==> src/rtl/step_pkg.sv <==
// Shared definitions for the step pulse generator.
//   step_state_e     : controller state encoding
//   HOME_DIV_DEFAULT : default homing half-period, in sysclk cycles
//   ch_width()       : width of a channel index for n channels (at least 1)
package step_pkg;

  typedef enum logic [2:0] {
    ST_IDLE      = 3'd0,
    ST_HOME_SEEK = 3'd1,
    ST_HOME_BACK = 3'd2,
    ST_RUN       = 3'd3,
    ST_FINISH    = 3'd4
  } step_state_e;

  localparam int HOME_DIV_DEFAULT = 3000000;

  function automatic int ch_width(input int n);
    return (n > 1) ? $clog2(n) : 1;
  endfunction

endpackage

==> src/rtl/step_timer.sv <==
// Per-step phase timer, shared by all channels (only one channel steps at a time).
// A step is a low phase of div_i cycles followed by a high phase of div_i cycles.
//   sysclk, rst_n : clock, async active-low reset
//   start_i       : restart at the beginning of a low phase (overrides en_i)
//   en_i          : advance the timer this cycle
//   div_i         : half-period in cycles (0 is treated as 1)
//   phase_o       : 0 = low phase, 1 = high phase
//   rise_o        : last cycle of a low phase (the output rises next cycle)
//   end_high_o    : last cycle of a high phase
module step_timer #(
  parameter int DIVW = 24
) (
  input  logic            sysclk,
  input  logic            rst_n,
  input  logic            start_i,
  input  logic            en_i,
  input  logic [DIVW-1:0] div_i,
  output logic            phase_o,
  output logic            rise_o,
  output logic            end_high_o
);

  logic [DIVW-1:0] cnt_q, cnt_d;
  logic            phase_q, phase_d;
  logic [DIVW-1:0] div_eff;
  logic [DIVW-1:0] reload;
  logic            tc;

  assign div_eff = (div_i == '0) ? DIVW'(1) : div_i;
  assign reload  = div_eff - DIVW'(1);
  assign tc      = (cnt_q == '0);

  always_comb begin
    cnt_d   = cnt_q;
    phase_d = phase_q;
    if (start_i) begin
      cnt_d   = reload;
      phase_d = 1'b0;
    end else if (en_i) begin
      if (tc) begin
        cnt_d   = reload;
        phase_d = ~phase_q;
      end else begin
        cnt_d = cnt_q - DIVW'(1);
      end
    end
  end

  always_ff @(posedge sysclk or negedge rst_n) begin
    if (!rst_n) begin
      cnt_q   <= '0;
      phase_q <= 1'b1;
    end else begin
      cnt_q   <= cnt_d;
      phase_q <= phase_d;
    end
  end

  assign phase_o    = phase_q;
  assign rise_o     = en_i & ~start_i & tc & ~phase_q;
  assign end_high_o = en_i & ~start_i & tc &  phase_q;

endmodule

==> src/rtl/step_pulse_gen.sv <==
// Multi-channel stepper pulse generator with homing sequence.
// One channel is active at a time; the others idle with pu=1, mf=0, dr=0.
//
//   state      | meaning
//   -----------+----------------------------------------------------------
//   IDLE       | waiting for home_start or a move command
//   HOME_SEEK  | stepping channel ch_q toward the switch (dr=0) until lim rises
//   HOME_BACK  | stepping channel ch_q away (dr=1) until lim falls, then homed
//   RUN        | issuing pulses_q steps on ch_q with half-period div_q
//   FINISH     | one-cycle done pulse, then back to IDLE
//
// Ports:
//   sysclk, rst_n           : clock, async active-low reset
//   home_start              : one-cycle request to home all channels (IDLE only)
//   cmd_valid/cmd_ready     : move command handshake (ready only when all homed)
//   cmd_ch/dir/pulses/div   : move target channel, direction, step count, half-period
//   abort                   : stop any activity, go through FINISH
//   lim                     : raw async limit switches, active-high
//   busy, done, err         : activity, one-cycle completion, sticky error
//   homed                   : per-channel homed flags
//   pu, mf, dr              : step (active-low), drive enable, direction per channel
module step_pulse_gen
  import step_pkg::*;
#(
  parameter  int NCH      = 6,
  parameter  int PCW      = 16,
  parameter  int DIVW     = 24,
  parameter  int HOME_DIV = HOME_DIV_DEFAULT,
  localparam int CHW      = ch_width(NCH)
) (
  input  logic            sysclk,
  input  logic            rst_n,
  input  logic            home_start,
  input  logic            cmd_valid,
  output logic            cmd_ready,
  input  logic [CHW-1:0]  cmd_ch,
  input  logic            cmd_dir,
  input  logic [PCW-1:0]  cmd_pulses,
  input  logic [DIVW-1:0] cmd_div,
  input  logic            abort,
  input  logic [NCH-1:0]  lim,
  output logic            busy,
  output logic            done,
  output logic            err,
  output logic [NCH-1:0]  homed,
  output logic [NCH-1:0]  pu,
  output logic [NCH-1:0]  mf,
  output logic [NCH-1:0]  dr
);

  localparam logic [DIVW-1:0] HOME_DIV_W = DIVW'(HOME_DIV);
  localparam logic [CHW-1:0]  CH_LAST    = CHW'(NCH - 1);
  localparam logic [CHW:0]    NCH_W      = (CHW + 1)'(NCH);

  step_state_e     state_q, state_d;
  logic [CHW-1:0]  ch_q, ch_d;
  logic            dir_q, dir_d;
  logic [PCW-1:0]  pulses_q, pulses_d;
  logic [DIVW-1:0] div_q, div_d;
  logic [PCW-1:0]  step_cnt_q, step_cnt_d;
  logic [NCH-1:0]  homed_q, homed_d;
  logic            err_q, err_d;
  logic            lim_stop_q, lim_stop_d;

  logic [NCH-1:0]  lim_s1_q, lim_s2_q, lim_s3_q;
  logic [NCH-1:0]  lim_rise, lim_fall;
  logic [NCH-1:0]  ch_oh;
  logic            sel_rise, sel_fall;

  logic            tmr_start, tmr_en;
  logic [DIVW-1:0] tmr_div;
  logic            tmr_phase, tmr_rise, tmr_end_high;

  logic [DIVW-1:0] cmd_div_eff;
  logic            cmd_bad;
  logic            cmd_accept;
  logic            stepping;

  // Limit switch synchronizer; s3 is the one-cycle-delayed copy for edges.
  always_ff @(posedge sysclk or negedge rst_n) begin
    if (!rst_n) begin
      lim_s1_q <= '0;
      lim_s2_q <= '0;
      lim_s3_q <= '0;
    end else begin
      lim_s1_q <= lim;
      lim_s2_q <= lim_s1_q;
      lim_s3_q <= lim_s2_q;
    end
  end

  assign lim_rise = lim_s2_q & ~lim_s3_q;
  assign lim_fall = ~lim_s2_q & lim_s3_q;

  always_comb begin
    ch_oh = '0;
    for (int i = 0; i < NCH; i++) begin
      ch_oh[i] = (ch_q == CHW'(i));
    end
  end

  assign sel_rise = |(lim_rise & ch_oh);
  assign sel_fall = |(lim_fall & ch_oh);

  assign cmd_div_eff = (cmd_div == '0) ? DIVW'(1) : cmd_div;
  assign cmd_bad     = (cmd_pulses == '0) || ({1'b0, cmd_ch} >= NCH_W);
  // home_start wins over a simultaneous command, so ready drops with it.
  assign cmd_ready   = (state_q == ST_IDLE) && (&homed_q) && !home_start;
  assign cmd_accept  = cmd_valid && cmd_ready;
  assign stepping    = (state_q == ST_HOME_SEEK) || (state_q == ST_HOME_BACK) ||
                       (state_q == ST_RUN);
  assign tmr_en      = stepping;

  step_timer #(
    .DIVW (DIVW)
  ) u_timer (
    .sysclk     (sysclk),
    .rst_n      (rst_n),
    .start_i    (tmr_start),
    .en_i       (tmr_en),
    .div_i      (tmr_div),
    .phase_o    (tmr_phase),
    .rise_o     (tmr_rise),
    .end_high_o (tmr_end_high)
  );

  always_comb begin
    state_d    = state_q;
    ch_d       = ch_q;
    dir_d      = dir_q;
    pulses_d   = pulses_q;
    div_d      = div_q;
    step_cnt_d = step_cnt_q;
    homed_d    = homed_q;
    err_d      = err_q;
    lim_stop_d = lim_stop_q;
    tmr_start  = 1'b0;
    tmr_div    = div_q;

    unique case (state_q)
      ST_IDLE: begin
        lim_stop_d = 1'b0;
        if (home_start) begin
          homed_d   = '0;
          err_d     = 1'b0;
          ch_d      = '0;
          tmr_start = 1'b1;
          tmr_div   = HOME_DIV_W;
          state_d   = ST_HOME_SEEK;
        end else if (cmd_accept) begin
          ch_d       = cmd_ch;
          dir_d      = cmd_dir;
          pulses_d   = cmd_pulses;
          div_d      = cmd_div_eff;
          step_cnt_d = '0;
          if (cmd_bad) begin
            err_d   = 1'b1;
            state_d = ST_FINISH;
          end else begin
            err_d     = 1'b0;
            tmr_start = 1'b1;
            tmr_div   = cmd_div_eff;
            state_d   = ST_RUN;
          end
        end
      end

      ST_HOME_SEEK: begin
        tmr_div = HOME_DIV_W;
        if (abort) begin
          state_d = ST_FINISH;
        end else if (sel_rise) begin
          tmr_start = 1'b1;
          state_d   = ST_HOME_BACK;
        end
      end

      ST_HOME_BACK: begin
        tmr_div = HOME_DIV_W;
        if (abort) begin
          state_d = ST_FINISH;
        end else if (sel_fall) begin
          homed_d = homed_q | ch_oh;
          if (ch_q == CH_LAST) begin
            state_d = ST_FINISH;
          end else begin
            ch_d      = ch_q + CHW'(1);
            tmr_start = 1'b1;
            state_d   = ST_HOME_SEEK;
          end
        end
      end

      ST_RUN: begin
        tmr_div = div_q;
        if (tmr_rise) begin
          step_cnt_d = step_cnt_q + PCW'(1);
        end
        // A limit hit while moving toward the switch is remembered and
        // honoured at the end of the current high phase.
        if (!dir_q && sel_rise) begin
          lim_stop_d = 1'b1;
        end
        if (abort) begin
          state_d = ST_FINISH;
        end else if (step_cnt_q == pulses_q) begin
          state_d = ST_FINISH;
        end else if (tmr_end_high && (lim_stop_q || (!dir_q && sel_rise))) begin
          err_d   = 1'b1;
          homed_d = homed_q & ~ch_oh;
          state_d = ST_FINISH;
        end
      end

      ST_FINISH: begin
        lim_stop_d = 1'b0;
        state_d    = ST_IDLE;
      end

      default: begin
        state_d = ST_IDLE;
      end
    endcase
  end

  always_ff @(posedge sysclk or negedge rst_n) begin
    if (!rst_n) begin
      state_q    <= ST_IDLE;
      ch_q       <= '0;
      dir_q      <= 1'b0;
      pulses_q   <= '0;
      div_q      <= DIVW'(1);
      step_cnt_q <= '0;
      homed_q    <= '0;
      err_q      <= 1'b0;
      lim_stop_q <= 1'b0;
    end else begin
      state_q    <= state_d;
      ch_q       <= ch_d;
      dir_q      <= dir_d;
      pulses_q   <= pulses_d;
      div_q      <= div_d;
      step_cnt_q <= step_cnt_d;
      homed_q    <= homed_d;
      err_q      <= err_d;
      lim_stop_q <= lim_stop_d;
    end
  end

  // Channel outputs decode from registered state only, so FINISH/IDLE and
  // reset immediately park every channel.
  always_comb begin
    pu = '1;
    mf = '0;
    dr = '0;
    if (stepping) begin
      for (int i = 0; i < NCH; i++) begin
        if (ch_oh[i]) begin
          pu[i] = tmr_phase;
          mf[i] = 1'b1;
          dr[i] = (state_q == ST_RUN) ? dir_q : (state_q == ST_HOME_BACK);
        end
      end
    end
  end

  assign busy  = (state_q != ST_IDLE);
  assign done  = (state_q == ST_FINISH);
  assign err   = err_q;
  assign homed = homed_q;

endmodule
==> config.mk <==
export PLATFORM = ihp-sg13g2
export DESIGN_NAME = step_pulse_gen
export DESIGN_NICKNAME = d
export VERILOG_FILES = /design/src/rtl/step_pkg.sv /design/src/rtl/step_timer.sv /design/src/rtl/step_pulse_gen.sv
export SDC_FILE = /design/constraint.sdc
export NUM_CORES = 1
export LEC_CHECK = 0
export BUFFER_PORTS_ARGS = -buffer_cell sg13g2_buf_4
export CORE_UTILIZATION = 40
export CTS_CLUSTER_DIAMETER = 40
export CTS_CLUSTER_SIZE = 7
export DETAILED_ROUTE_END_ITERATION = 8
export PLACE_DENSITY = 0.7
export SETUP_SLACK_MARGIN = 0.4
export SLEW_MARGIN = 20
export SYNTH_ARGS = -nofsm -noshare
export SYNTH_HDL_FRONTEND = slang
export SYNTH_SLANG_ARGS = --single-unit
export TNS_END_PERCENT = 5
==> constraint.sdc <==
create_clock -name sysclk -period 2.34 [get_ports sysclk]
set_input_delay 0.351 -clock sysclk [delete_from_list [all_inputs] [get_ports sysclk]]
set_output_delay 0.351 -clock sysclk [all_outputs]
set_load 0.1 [all_outputs]
# ---- Word-level counts from Yosys, hierarchy flattened
# Cells that the tools add are included.
dict set report classes {
  mux 81
  n_lt_le_gt_ge 1
  n_addsub 4
  n_bitwise 16
  n_reduce_logical 37
  eq_ne 25
}
# operator count
set ops {}
lappend ops {{$mux 24} 8}
lappend ops {{$logic_not 24->1} 3}
lappend ops {{$mux 6} 9}
lappend ops {{$mux 16} 3}
lappend ops {{$mux 3} 16}
lappend ops {{$pmux 24 s2} 1}
lappend ops {{$sub 24x1->24 const B} 2}
lappend ops {{$mux 1} 37}
lappend ops {{$pmux 16 s2} 1}
lappend ops {{$and 6x6->6} 5}
lappend ops {{$ne 2x2->1 const B} 11}
lappend ops {{$not 6->6} 3}
lappend ops {{$pmux 6 s3} 1}
lappend ops {{$add 16x1->16 const B} 1}
lappend ops {{$eq 16x16->1} 1}
lappend ops {{$logic_not 16->1} 1}
lappend ops {{$eq 3x2->1 const B} 4}
lappend ops {{$pmux 3 s4} 1}
lappend ops {{$reduce_or 6->1} 2}
lappend ops {{$reduce_and 5->1} 2}
lappend ops {{$reduce_bool 2->1} 5}
lappend ops {{$eq 3x3->1 const B} 3}
lappend ops {{$ne 3x3->1 const B} 3}
lappend ops {{$reduce_and 4->1} 2}
lappend ops {{other kinds (20)} 39}
dict set report word_totals {
  output_inout_bits 28
  in_bits 55
  regBits 114
  elab_cells 178
}

# ---- Logic depth before layout (Yosys ltp)
# Gate-level depths: netlist of run 1.
dict set report logic_depth {
  depth_word 16
  ltp_mapped 14
  depth_no_buf 9
}

# ---- Modules after synthesis
# From an unflattened synthesis of run 1, not the netlist that was laid out.
dict set report unflattened {
  hier_cells 771
  area_unflattened_um2 12086.9
}
# module seq_area_each_um2 cells_per_inst area_each_um2 instances
set by_module_without_submodules {}
lappend by_module_without_submodules {step_pulse_gen 4360.0 538 8765.2 1}
lappend by_module_without_submodules {step_timer 1224.7 233 3321.7 1}

# ---- Worst setup path after synthesis of run 1
# Ideal clock, no wire load.
dict set report synth_timing {
  kind {register to register}
  start {register homed_q[1] (netlist: homed[1])}
  end {register u_timer.cnt_q[2]}
  t_arrival_ns 2.278
  period_less_slack_ns 2.401
  required_time_ns 2.218
  slack_ns -0.061
  path_stages_with_launch 14
  path_buffers 4
  setup_time_ns 0.122
  path_cell_list {dfrbpq_1 > nand4_1 > buf_4 > nor3_2 > nand3_1 > buf_4 > a221oi_1 > and4_1 > nand4_1 > buf_4 > o21ai_1 > buf_8 > mux2_1 > a21oi_2}
}
dict set report synth_between {
  elab_chain_len 13
  word_cells_on_any_way 17
  cone_classes {add/sub (1); mux (10); reduce/logical (6)}
}
# element line_no
set synth_lines {}
lappend synth_lines {{start: declaration} step_pulse_gen.sv:61} ;# logic [NCH-1:0] homed_q, homed_d;
lappend synth_lines {{start signal: assignment} step_pulse_gen.sv:244} ;# homed_q <= homed_d;
lappend synth_lines {{$reduce_and 6->1 (*)} step_pulse_gen.sv:108} ;# assign cmd_ready = (state_q == ST_IDLE) && (&homed_q) && !home_start;
lappend synth_lines {{$logic_and 1x1->1 (*) (2 in series)} step_pulse_gen.sv:108}
lappend synth_lines {{$logic_and 1x1->1 (*)} step_pulse_gen.sv:109} ;# assign cmd_accept = cmd_valid && cmd_ready;
lappend synth_lines {{$mux 24} step_pulse_gen.sv:150} ;# end else if (cmd_accept) begin
lappend synth_lines {{$mux 24} step_pulse_gen.sv:143} ;# if (home_start) begin
lappend synth_lines {{$pmux 24 s2} step_pulse_gen.sv:140} ;# unique case (state_q)
lappend synth_lines {{$logic_not 24->1} step_timer.sv:29} ;# assign div_eff = (div_i == '0) ? DIVW'(1) : div_i;
lappend synth_lines {{$mux 24} step_timer.sv:29}
lappend synth_lines {{$sub 24x1->24} step_timer.sv:30} ;# assign reload = div_eff - DIVW'(1);
lappend synth_lines {{$mux 24} step_timer.sv:40} ;# if (tc) begin
lappend synth_lines {{$mux 24} step_timer.sv:39} ;# end else if (en_i) begin
lappend synth_lines {{$mux 24} step_timer.sv:36} ;# if (start_i) begin
lappend synth_lines {{end signal: assignment} step_timer.sv:54} ;# cnt_q <= cnt_d;
lappend synth_lines {{end: declaration} step_timer.sv:23} ;# logic [DIVW-1:0] cnt_q, cnt_d;
# Mark *: on every way between the ends. The rest lies on a longest branch, timed or not. The select of a mux whose other input is x is not followed.
# A chain may end at the register's enable or synchronous reset.

# ---- Worst setup path after layout of run 1
dict set report layout_timing {
  start {register homed_q[4] (netlist: homed[4])}
  end {register u_timer.cnt_q[11]}
}
# Same word-level chain as after synthesis.

==> metrics.yaml, run 1 <==
outcome:
  outcome: "finished, violations left"
  violations: "max-fanout violations"
sta:
  slew_violations: 0
  hold_viol: 0
  fmax_ghz: 0.4653
  final.min_clock_period_ns: 2.149
  worst_slew_pin_slew_ns: 0.4133
  tns_ns: 0
  finalSetupViolations: 0
  drv_fanout: 1
  skew_ns: 0.009333
  grt_setup_unrepaired: "yes"
  fin_ws_ns: 0.1906
  finalCritPeriodShare: 0.9185
  relSlewSlack: 0.8352
hold_path:
  hold_path_end: "lim_s1_q[1]$_DFF_PN0_"
  holdPathStages: 1
  min_from: "lim[1]"
  hp-class: "in -> reg"
grt:
  grt_pass1_vias: 6776
  grt-ovfl-total: 0
  top_usage_layer: "Metal2"
  use_metal4: 0
  antenna_found_initial: 0
  metal2_usage: 0.2013
  grt_util_metal3: 0.1448
  grt_usage: 0.08517
  grt_max_degree: 17
  grt_pass1_wl_um: 44240
worst_setup_path:
  setup.worst_path.class: "reg -> reg"
  critPathMaxFanout: 7
  worstSetupEndpointType: "flop"
  r2r_slack_ns: 0.19
  crit_path_start_kind: "flop"
  cp_data_arrival_time_ns: 2.39
  ff2ff_path_depth: 13
  cp.required_ns: 2.58
  r2r_end: "u_timer.cnt_q[11]$_DFFE_PN0P_"
  timing.rr.start: "homed[4]$_DFFE_PN0P_"
finish:
  syn2layout_area_growth_pct: 28.75
  fill_cells: 1715
  multi_input_area_sq_mm: 0.006287
  drive_above_1_share: 0.1788
  nets: 1072
  insertedDiodeCount: 0
  final_cell_area_sq_mm: 0.01606
  seq_area_sq_mm: 0.005596
synth:
  synth-warning-count: 1
  synth_top_area_cell: "dfrbpq_1"
  synth_fp_nets: 844
  ys_types: 32
  synthesis.area_sq_mm: 0.01247
  synth_top_area_share: 0.4479
  yosys_register_bits: 114
  synth_area_per_cell_sq_um: 15.81
  ys_seq_area_frac: 0.4479
  synth_cells: 789
  yosys_most_used_dff: "dfrbpq_1"
  synth_area_leaders: "dfrbpq_1 (45%), mux2_1 (6.4%), o21ai_1 (5.9%)"
place:
  port-buffer-count: 82
  pre_cts_ws_ns: -0.1324
  place.gp.congestion: 0.5336
  place_area_sq_mm: 0.01421
  dp_hpwl_um: 21720
routing:
  routed_wl_um: 28050
  drc: 0
  dr.pass1.iters: 4
  post_drt_wl_per_cell_um: 27.26
  drtAntennaViolNets: 0
  drtIter0Drc: 321
  via_count: 6545
  post_drt_via_cell_ratio: 6.361
power:
  seq_power_share: 0.372
  power_density_mw_per_mm2: 521.4
  p_total_w: 0.008371
  p_int_w: 0.005894
  netSwitchingFraction: 0.2958
  p_clk_frac: 0.339
  leakage_nw: 1024
  vdd_ir_drop_max_mv: 7.833
  switchingPower_w: 0.002477
  comb_power_share: 0.289
clocking:
  root_buffer: "buf_8"
  postCtsHoldBufs: 0
  htreeDepth: 5
  tritoncts: "done"
  clockBufferDepth: 3
  clkLatencyLatePin_ns: 0.37
  cts_buffers: 49
  clk_pin_slew_worst_paths_ns: 0.02
  clkSinkCount: 114
die:
  start_util: 0.4071
  dieHeight_um: 211.6
  die_area_sq_mm: 0.04476
  core_area_sq_mm: 0.03063
  tap-cell-count: 0
  rows: 46
  pin_count: 83
  die_w_um: 211.6
flow_run:
  drv_cap: 0
logic make-up (layout without fill, tap and decap cells):
| logic type | Yosys count | after routing | share of synthesized area |
|---|---|---|---|
| XOR/XNOR | 43 | 43 | 0.05006 |
| AND/OR/NAND/NOR | 342 | 342 | 0.2578 |
| flip-flops | 114 | 114 | 0.4479 |
| buffers and inverters | 89 | 329 | 0.05326 |
| multiplexers | 44 | 44 | 0.06403 |
| AO/OA/AOI/OAI | 157 | 157 | 0.1269 |
cell usage after synthesis, types with 9 or more instances:
cell type    n
nand3b_1     9
nor2_1      72
a21oi_1     20
a22oi_1     35
nand3_1     33
or2_1       15
and2_1      18
and4_1      12
and3_1      11
inv_1       31
xor2_1      17
nor4_1      16
nor3_1      18
dfrbpq_1   114
buf_2       12
o21ai_1     81
xnor2_1     26
nand4_1     32
nand2_1     55
a21o_1      10
nor2b_1     14
mux2_1      44
buf_1       40
nand2b_1    18
power by group through the flow:
stage	clock network, W	logic, W	registers (W)
detailed placement	0	0.00233	0.00313
finish	0.00284	0.00242	0.00311
floorplan	0	0.00157	0.00312
global route	0.00296	0.00263	0.00314
CTS	0.00286	0.00237	0.00311
global placement	0	0.00232	0.00312
worst max-delay path: stages, from the launching register on:
cell and delay (ns):
dfrbpq_2 0.18, nand4_1 0.14, buf_4 0.14, buf_2 0.08, nor4_2 0.17, a21oi_2 0.13, a221oi_1 0.21, and4_1 0.20
nand4_1 0.16, o21ai_1 0.19, buf_2 0.17, buf_1 0.10, or4_1 0.09, nand3_1 0.07
worst max-delay path by stage:
stage	startpoint	endpoint	slack [ns]	depth (start not counted)
floorplan	homed[1]$_DFFE_PN0P_	u_timer.cnt_q[2]$_DFFE_PN0P_	0.11	13
global placement	cmd_valid	u_timer.cnt_q[2]$_DFFE_PN0P_	-0.08	13
detailed placement	cmd_valid	u_timer.cnt_q[2]$_DFFE_PN0P_	-0.13	13
CTS	homed[4]$_DFFE_PN0P_	u_timer.cnt_q[2]$_DFFE_PN0P_	0.25	12
global route	homed[4]$_DFFE_PN0P_	u_timer.cnt_q[11]$_DFFE_PN0P_	0.08	13
finish	homed[4]$_DFFE_PN0P_	u_timer.cnt_q[11]$_DFFE_PN0P_	0.19	13
registers in the layout (all words and copies together) (netlist names):
signal           flops
lim_s2_q             6
lim_stop_q           1
state_q              3
u_timer.cnt_q       24
homed                6
err                  1
lim_s3_q             6
lim_s1_q             6
u_timer.phase_o      1
ch_q                 3
div_q               24
pulses_q            16
dir_q                1
step_cnt_q          16
per-layer routing:
| layer | vias up | routed length [um] | part of all wire |
|---|---|---|---|
| Metal2 | 3005 | 13610 | 0.49 |
| Metal5 | - | 34 | 0.0012 |
| Metal4 | 2 | 900 | 0.032 |
| Metal1 | 3367 | - | - |
| Metal3 | 171 | 13500 | 0.48 |
layout by cell type (no fill, tap or decap), types with 18 or more instances in the layout:
cell type,Yosys,layout
a21oi_1,20,18
a22oi_1,35,35
and2_1,18,18
buf_1,40,122
buf_2,12,22
buf_4,5,89
buf_8,1,35
dfrbpq_1,114,108
inv_1,31,45
mux2_1,44,44
nand2_1,55,55
nand2b_1,18,18
nand3_1,33,33
nand4_1,32,32
nor2_1,72,71
o21ai_1,81,81
xnor2_1,26,26
final cells by class:
type | instances | share of cell area
clock inverters | 14 | 0.004746
inverters | 31 | 0.01051
clock buffers | 49 | 0.09368
multi-input cells | 586 | 0.3916
flip-flops and latches | 114 | 0.3485
repair buffers | 235 | 0.1510
per-stage QoR:
step	util	hold WS, ns	instances
floorplan	-	0.1836	789
global placement	0.4640	0.1842	944
detailed placement	0.4640	0.1845	944
CTS	0.5227	0.04425	1025
global route	0.5242	0.02571	1029
finish	0.5242	0.07189	1029
what timing repair did:
action	4_1_cts	5_1_grt
setup endpoints to repair	39	59
gates cloned	0	0
gates resized for setup	10	3
setup buffers	18	4
pin swaps	15	10
(Power assumes the default switching activity.)
==> inputs of run 2 (changes only) <==
==> constraint.sdc (replaced) <==
create_clock -name sysclk -period 2.34 [get_ports sysclk]
set_input_delay 0.351 -clock sysclk [delete_from_list [all_inputs] [get_ports sysclk]]
set_output_delay 0.351 -clock sysclk [all_outputs]
set_load 0.005 [all_outputs]
==> run 2 against run 1 <==
Against the previous run:
- register-to-register slack worse by 0.05 ns
- cell count up 1.9%
- clock skew grew 0.010 ns
- power shrank 3.0%
- critical path type is now in -> reg
- first-iteration DRC count grew 16%
- sequential power barely moved
- sequential share of layout area down 0.37 points
- the run still ends with max-fanout violations unresolved
==> metrics.yaml, run 2 (same netlist as run 1, synthesis figures left out) <==
die:
  die_area_sq_mm: 0.04476
  pin_count: 83
  start_util: 0.4071
  die_w_um: 211.6
  core_area_sq_mm: 0.03063
  tap-cell-count: 0
  rows: 46
  dieHeight_um: 211.6
routing:
  routed_wl_um: 28310
  dr.pass1.iters: 4
  post_drt_wl_per_cell_um: 26.99
  top_layer: "Metal4"
  via_count: 6637
  wl_metal3_um: 13410
  drc: 0
  drtIter0Drc: 371
  drtAntennaViolNets: 0
  wl_metal4_um: 1159
  post_drt_via_cell_ratio: 6.327
  metal2_length_um: 13740
worst_setup_path:
  critPathMaxFanout: 5
  setup.worst_path.class: "in -> reg"
  cp_data_arrival_time_ns: 2.43
  critPathMaxStageDelay_ns: 0.20
  worstSetupEndpointType: "flop"
  critical_path.cell_chain: "buf_4, nor4_2, nand4_1, buf_4, buf_1, nand3_1, buf_4, buf_1, buf_1, buf_1, buf_1, buf_1, buf_1, buf_1, buf_1, o21ai_1, nor4_2, buf_1, nand3_1, xnor2_1, o21ai_1"
  crit_slowest_cell: "nand4_1"
  cp.required_ns: 2.58
  crit_top_cell: "buf_1"
  crit_path_start_kind: "input port"
power:
  seq_power_share: 0.384
  switchingPower_w: 0.002200
  p_total_w: 0.008123
  leakage_nw: 1020
  comb_power_share: 0.267
  power_density_mw_per_mm2: 500.6
  p_clk_frac: 0.349
  vdd_ir_drop_max_mv: 19.87
  netSwitchingFraction: 0.2708
  p_int_w: 0.005922
clocking:
  htreeDepth: 5
  clkSinkCount: 114
  clkLatencyLatePin_ns: 0.38
  root_buffer: "buf_8"
  clockBufferDepth: 3
  clk_pin_slew_worst_paths_ns: 0.02
  tritoncts: "done"
  cts_buffers: 49
grt:
  grt-ovfl-total: 0
  grt_usage: 0.08476
  grt_pass1_vias: 6717
  antenna_found_initial: 0
  grt_pass1_wl_um: 44000
  grt_max_degree: 17
sta:
  relSlewSlack: 0.8432
  grt_setup_unrepaired: "yes"
  final.min_clock_period_ns: 2.198
  worst_slew_pin_slew_ns: 0.3931
  hold_viol: 0
  skew_ns: 0.01951
  slew_violations: 0
  finalCritPeriodShare: 0.9393
  finalSetupViolations: 0
  drv_fanout: 1
  fmax_ghz: 0.4550
place:
  place.gp.congestion: 0.5152
  port-buffer-count: 82
  place_area_sq_mm: 0.01420
  dp_hpwl_um: 21740
finish:
  syn2layout_area_growth_pct: 30.13
  final_common_cell: "buf_1"
  fill_cells: 1685
  final_cell_area_sq_mm: 0.01623
  insertedDiodeCount: 0
  final_cell_mix: "buf_1 (136), dfrbpq_1 (108), buf_4 (92)"
  drive_above_1_share: 0.1802
  nets: 1092
  largest_registers: "div_q x24, u_timer.cnt_q x24"
outcome:
  outcome: "finished, violations left"
  violations: "max-fanout violations"
flow_run:
  drv_cap: 0
hold_path:
  hp-class: "in -> reg"
[run 2: worst max-delay path, delay by kind of cell]
kind | cells | cell delay [ns]
XOR/XNOR | 1 | 0.11
AND/OR/NAND/NOR | 5 | 0.68
AO/OA/AOI/OAI | 2 | 0.19
buffers and inverters | 13 | 1.08
[run 2: power groups by stage]
stage	combinational, W	clock (W)	sequential [W]
floorplan	0.00131	0	0.00307
global placement	0.00204	0	0.00312
detailed placement	0.00205	0	0.00313
CTS	0.00212	0.00286	0.00311
global route	0.00237	0.00297	0.00314
finish	0.00217	0.00284	0.00312
[run 2: worst paths after layout]
kind	to	startpoint	slack [ns]	cells after the start
max in group asynchronous	div_q[5]$_DFFE_PN0P_	rst_n	1.50	4
worst max register to register	u_timer.cnt_q[10]$_DFFE_PN0P_	homed[0]$_DFFE_PN0P_	0.14	14
worst min register to register	lim_s2_q[2]$_DFF_PN0_	lim_s1_q[2]$_DFF_PN0_	0.19	0
worst min-delay path	lim_s1_q[5]$_DFF_PN0_	lim[5]	0.06	1
worst max-delay path	u_timer.cnt_q[16]$_DFFE_PN0P_	cmd_pulses[9]	0.14	21
min in group asynchronous	state_q[2]$_DFFE_PN0P_	rst_n	0.21	1
[run 2: per-layer routing]
metal	up-vias	track usage
Metal4	0	0.003262
Metal3	184	0.1427
Metal5	-	0
Metal2	3046	0.1989
Metal1	3407	-
[run 2: cell type report]
class / instances / area [sq um] / share of cell area
inverter: 31 / 168.7 / 0.01040
timing repair buffer: 255 / 2589 / 0.1595
clock inverter: 14 / 76.20 / 0.004696
multi-input combinational: 586 / 6294 / 0.3879
clock buffer: 49 / 1504 / 0.09269
sequential: 114 / 5596 / 0.3448
[run 2: repair_timing]
item | CTS | global route
hold buffers | 0 | 1
setup endpoints to repair | 38 | 62
hold endpoints to repair | 0 | 1
pin swaps | 28 | 21
setup buffers | 32 | 9
resized for setup | 21 | 5
[run 2: metrics by stage]
step / setup slack (ns) / util / hold WS, ns / TNS [ns] / std cells
final: 0.1420 / 0.5298 / 0.06361 / 0 / 1049
after global placement: -0.1078 / 0.4636 / 0.1851 / -0.8598 / 944
after global routing: -0.03345 / 0.5298 / 0.006309 / -0.2222 / 1049
after detailed placement: -0.1337 / 0.4636 / 0.1842 / -2.203 / 944
after floorplan: 0.1726 / - / 0.1836 / 0 / 789
after CTS: 0.2458 / 0.5262 / 0.05067 / 0 / 1039
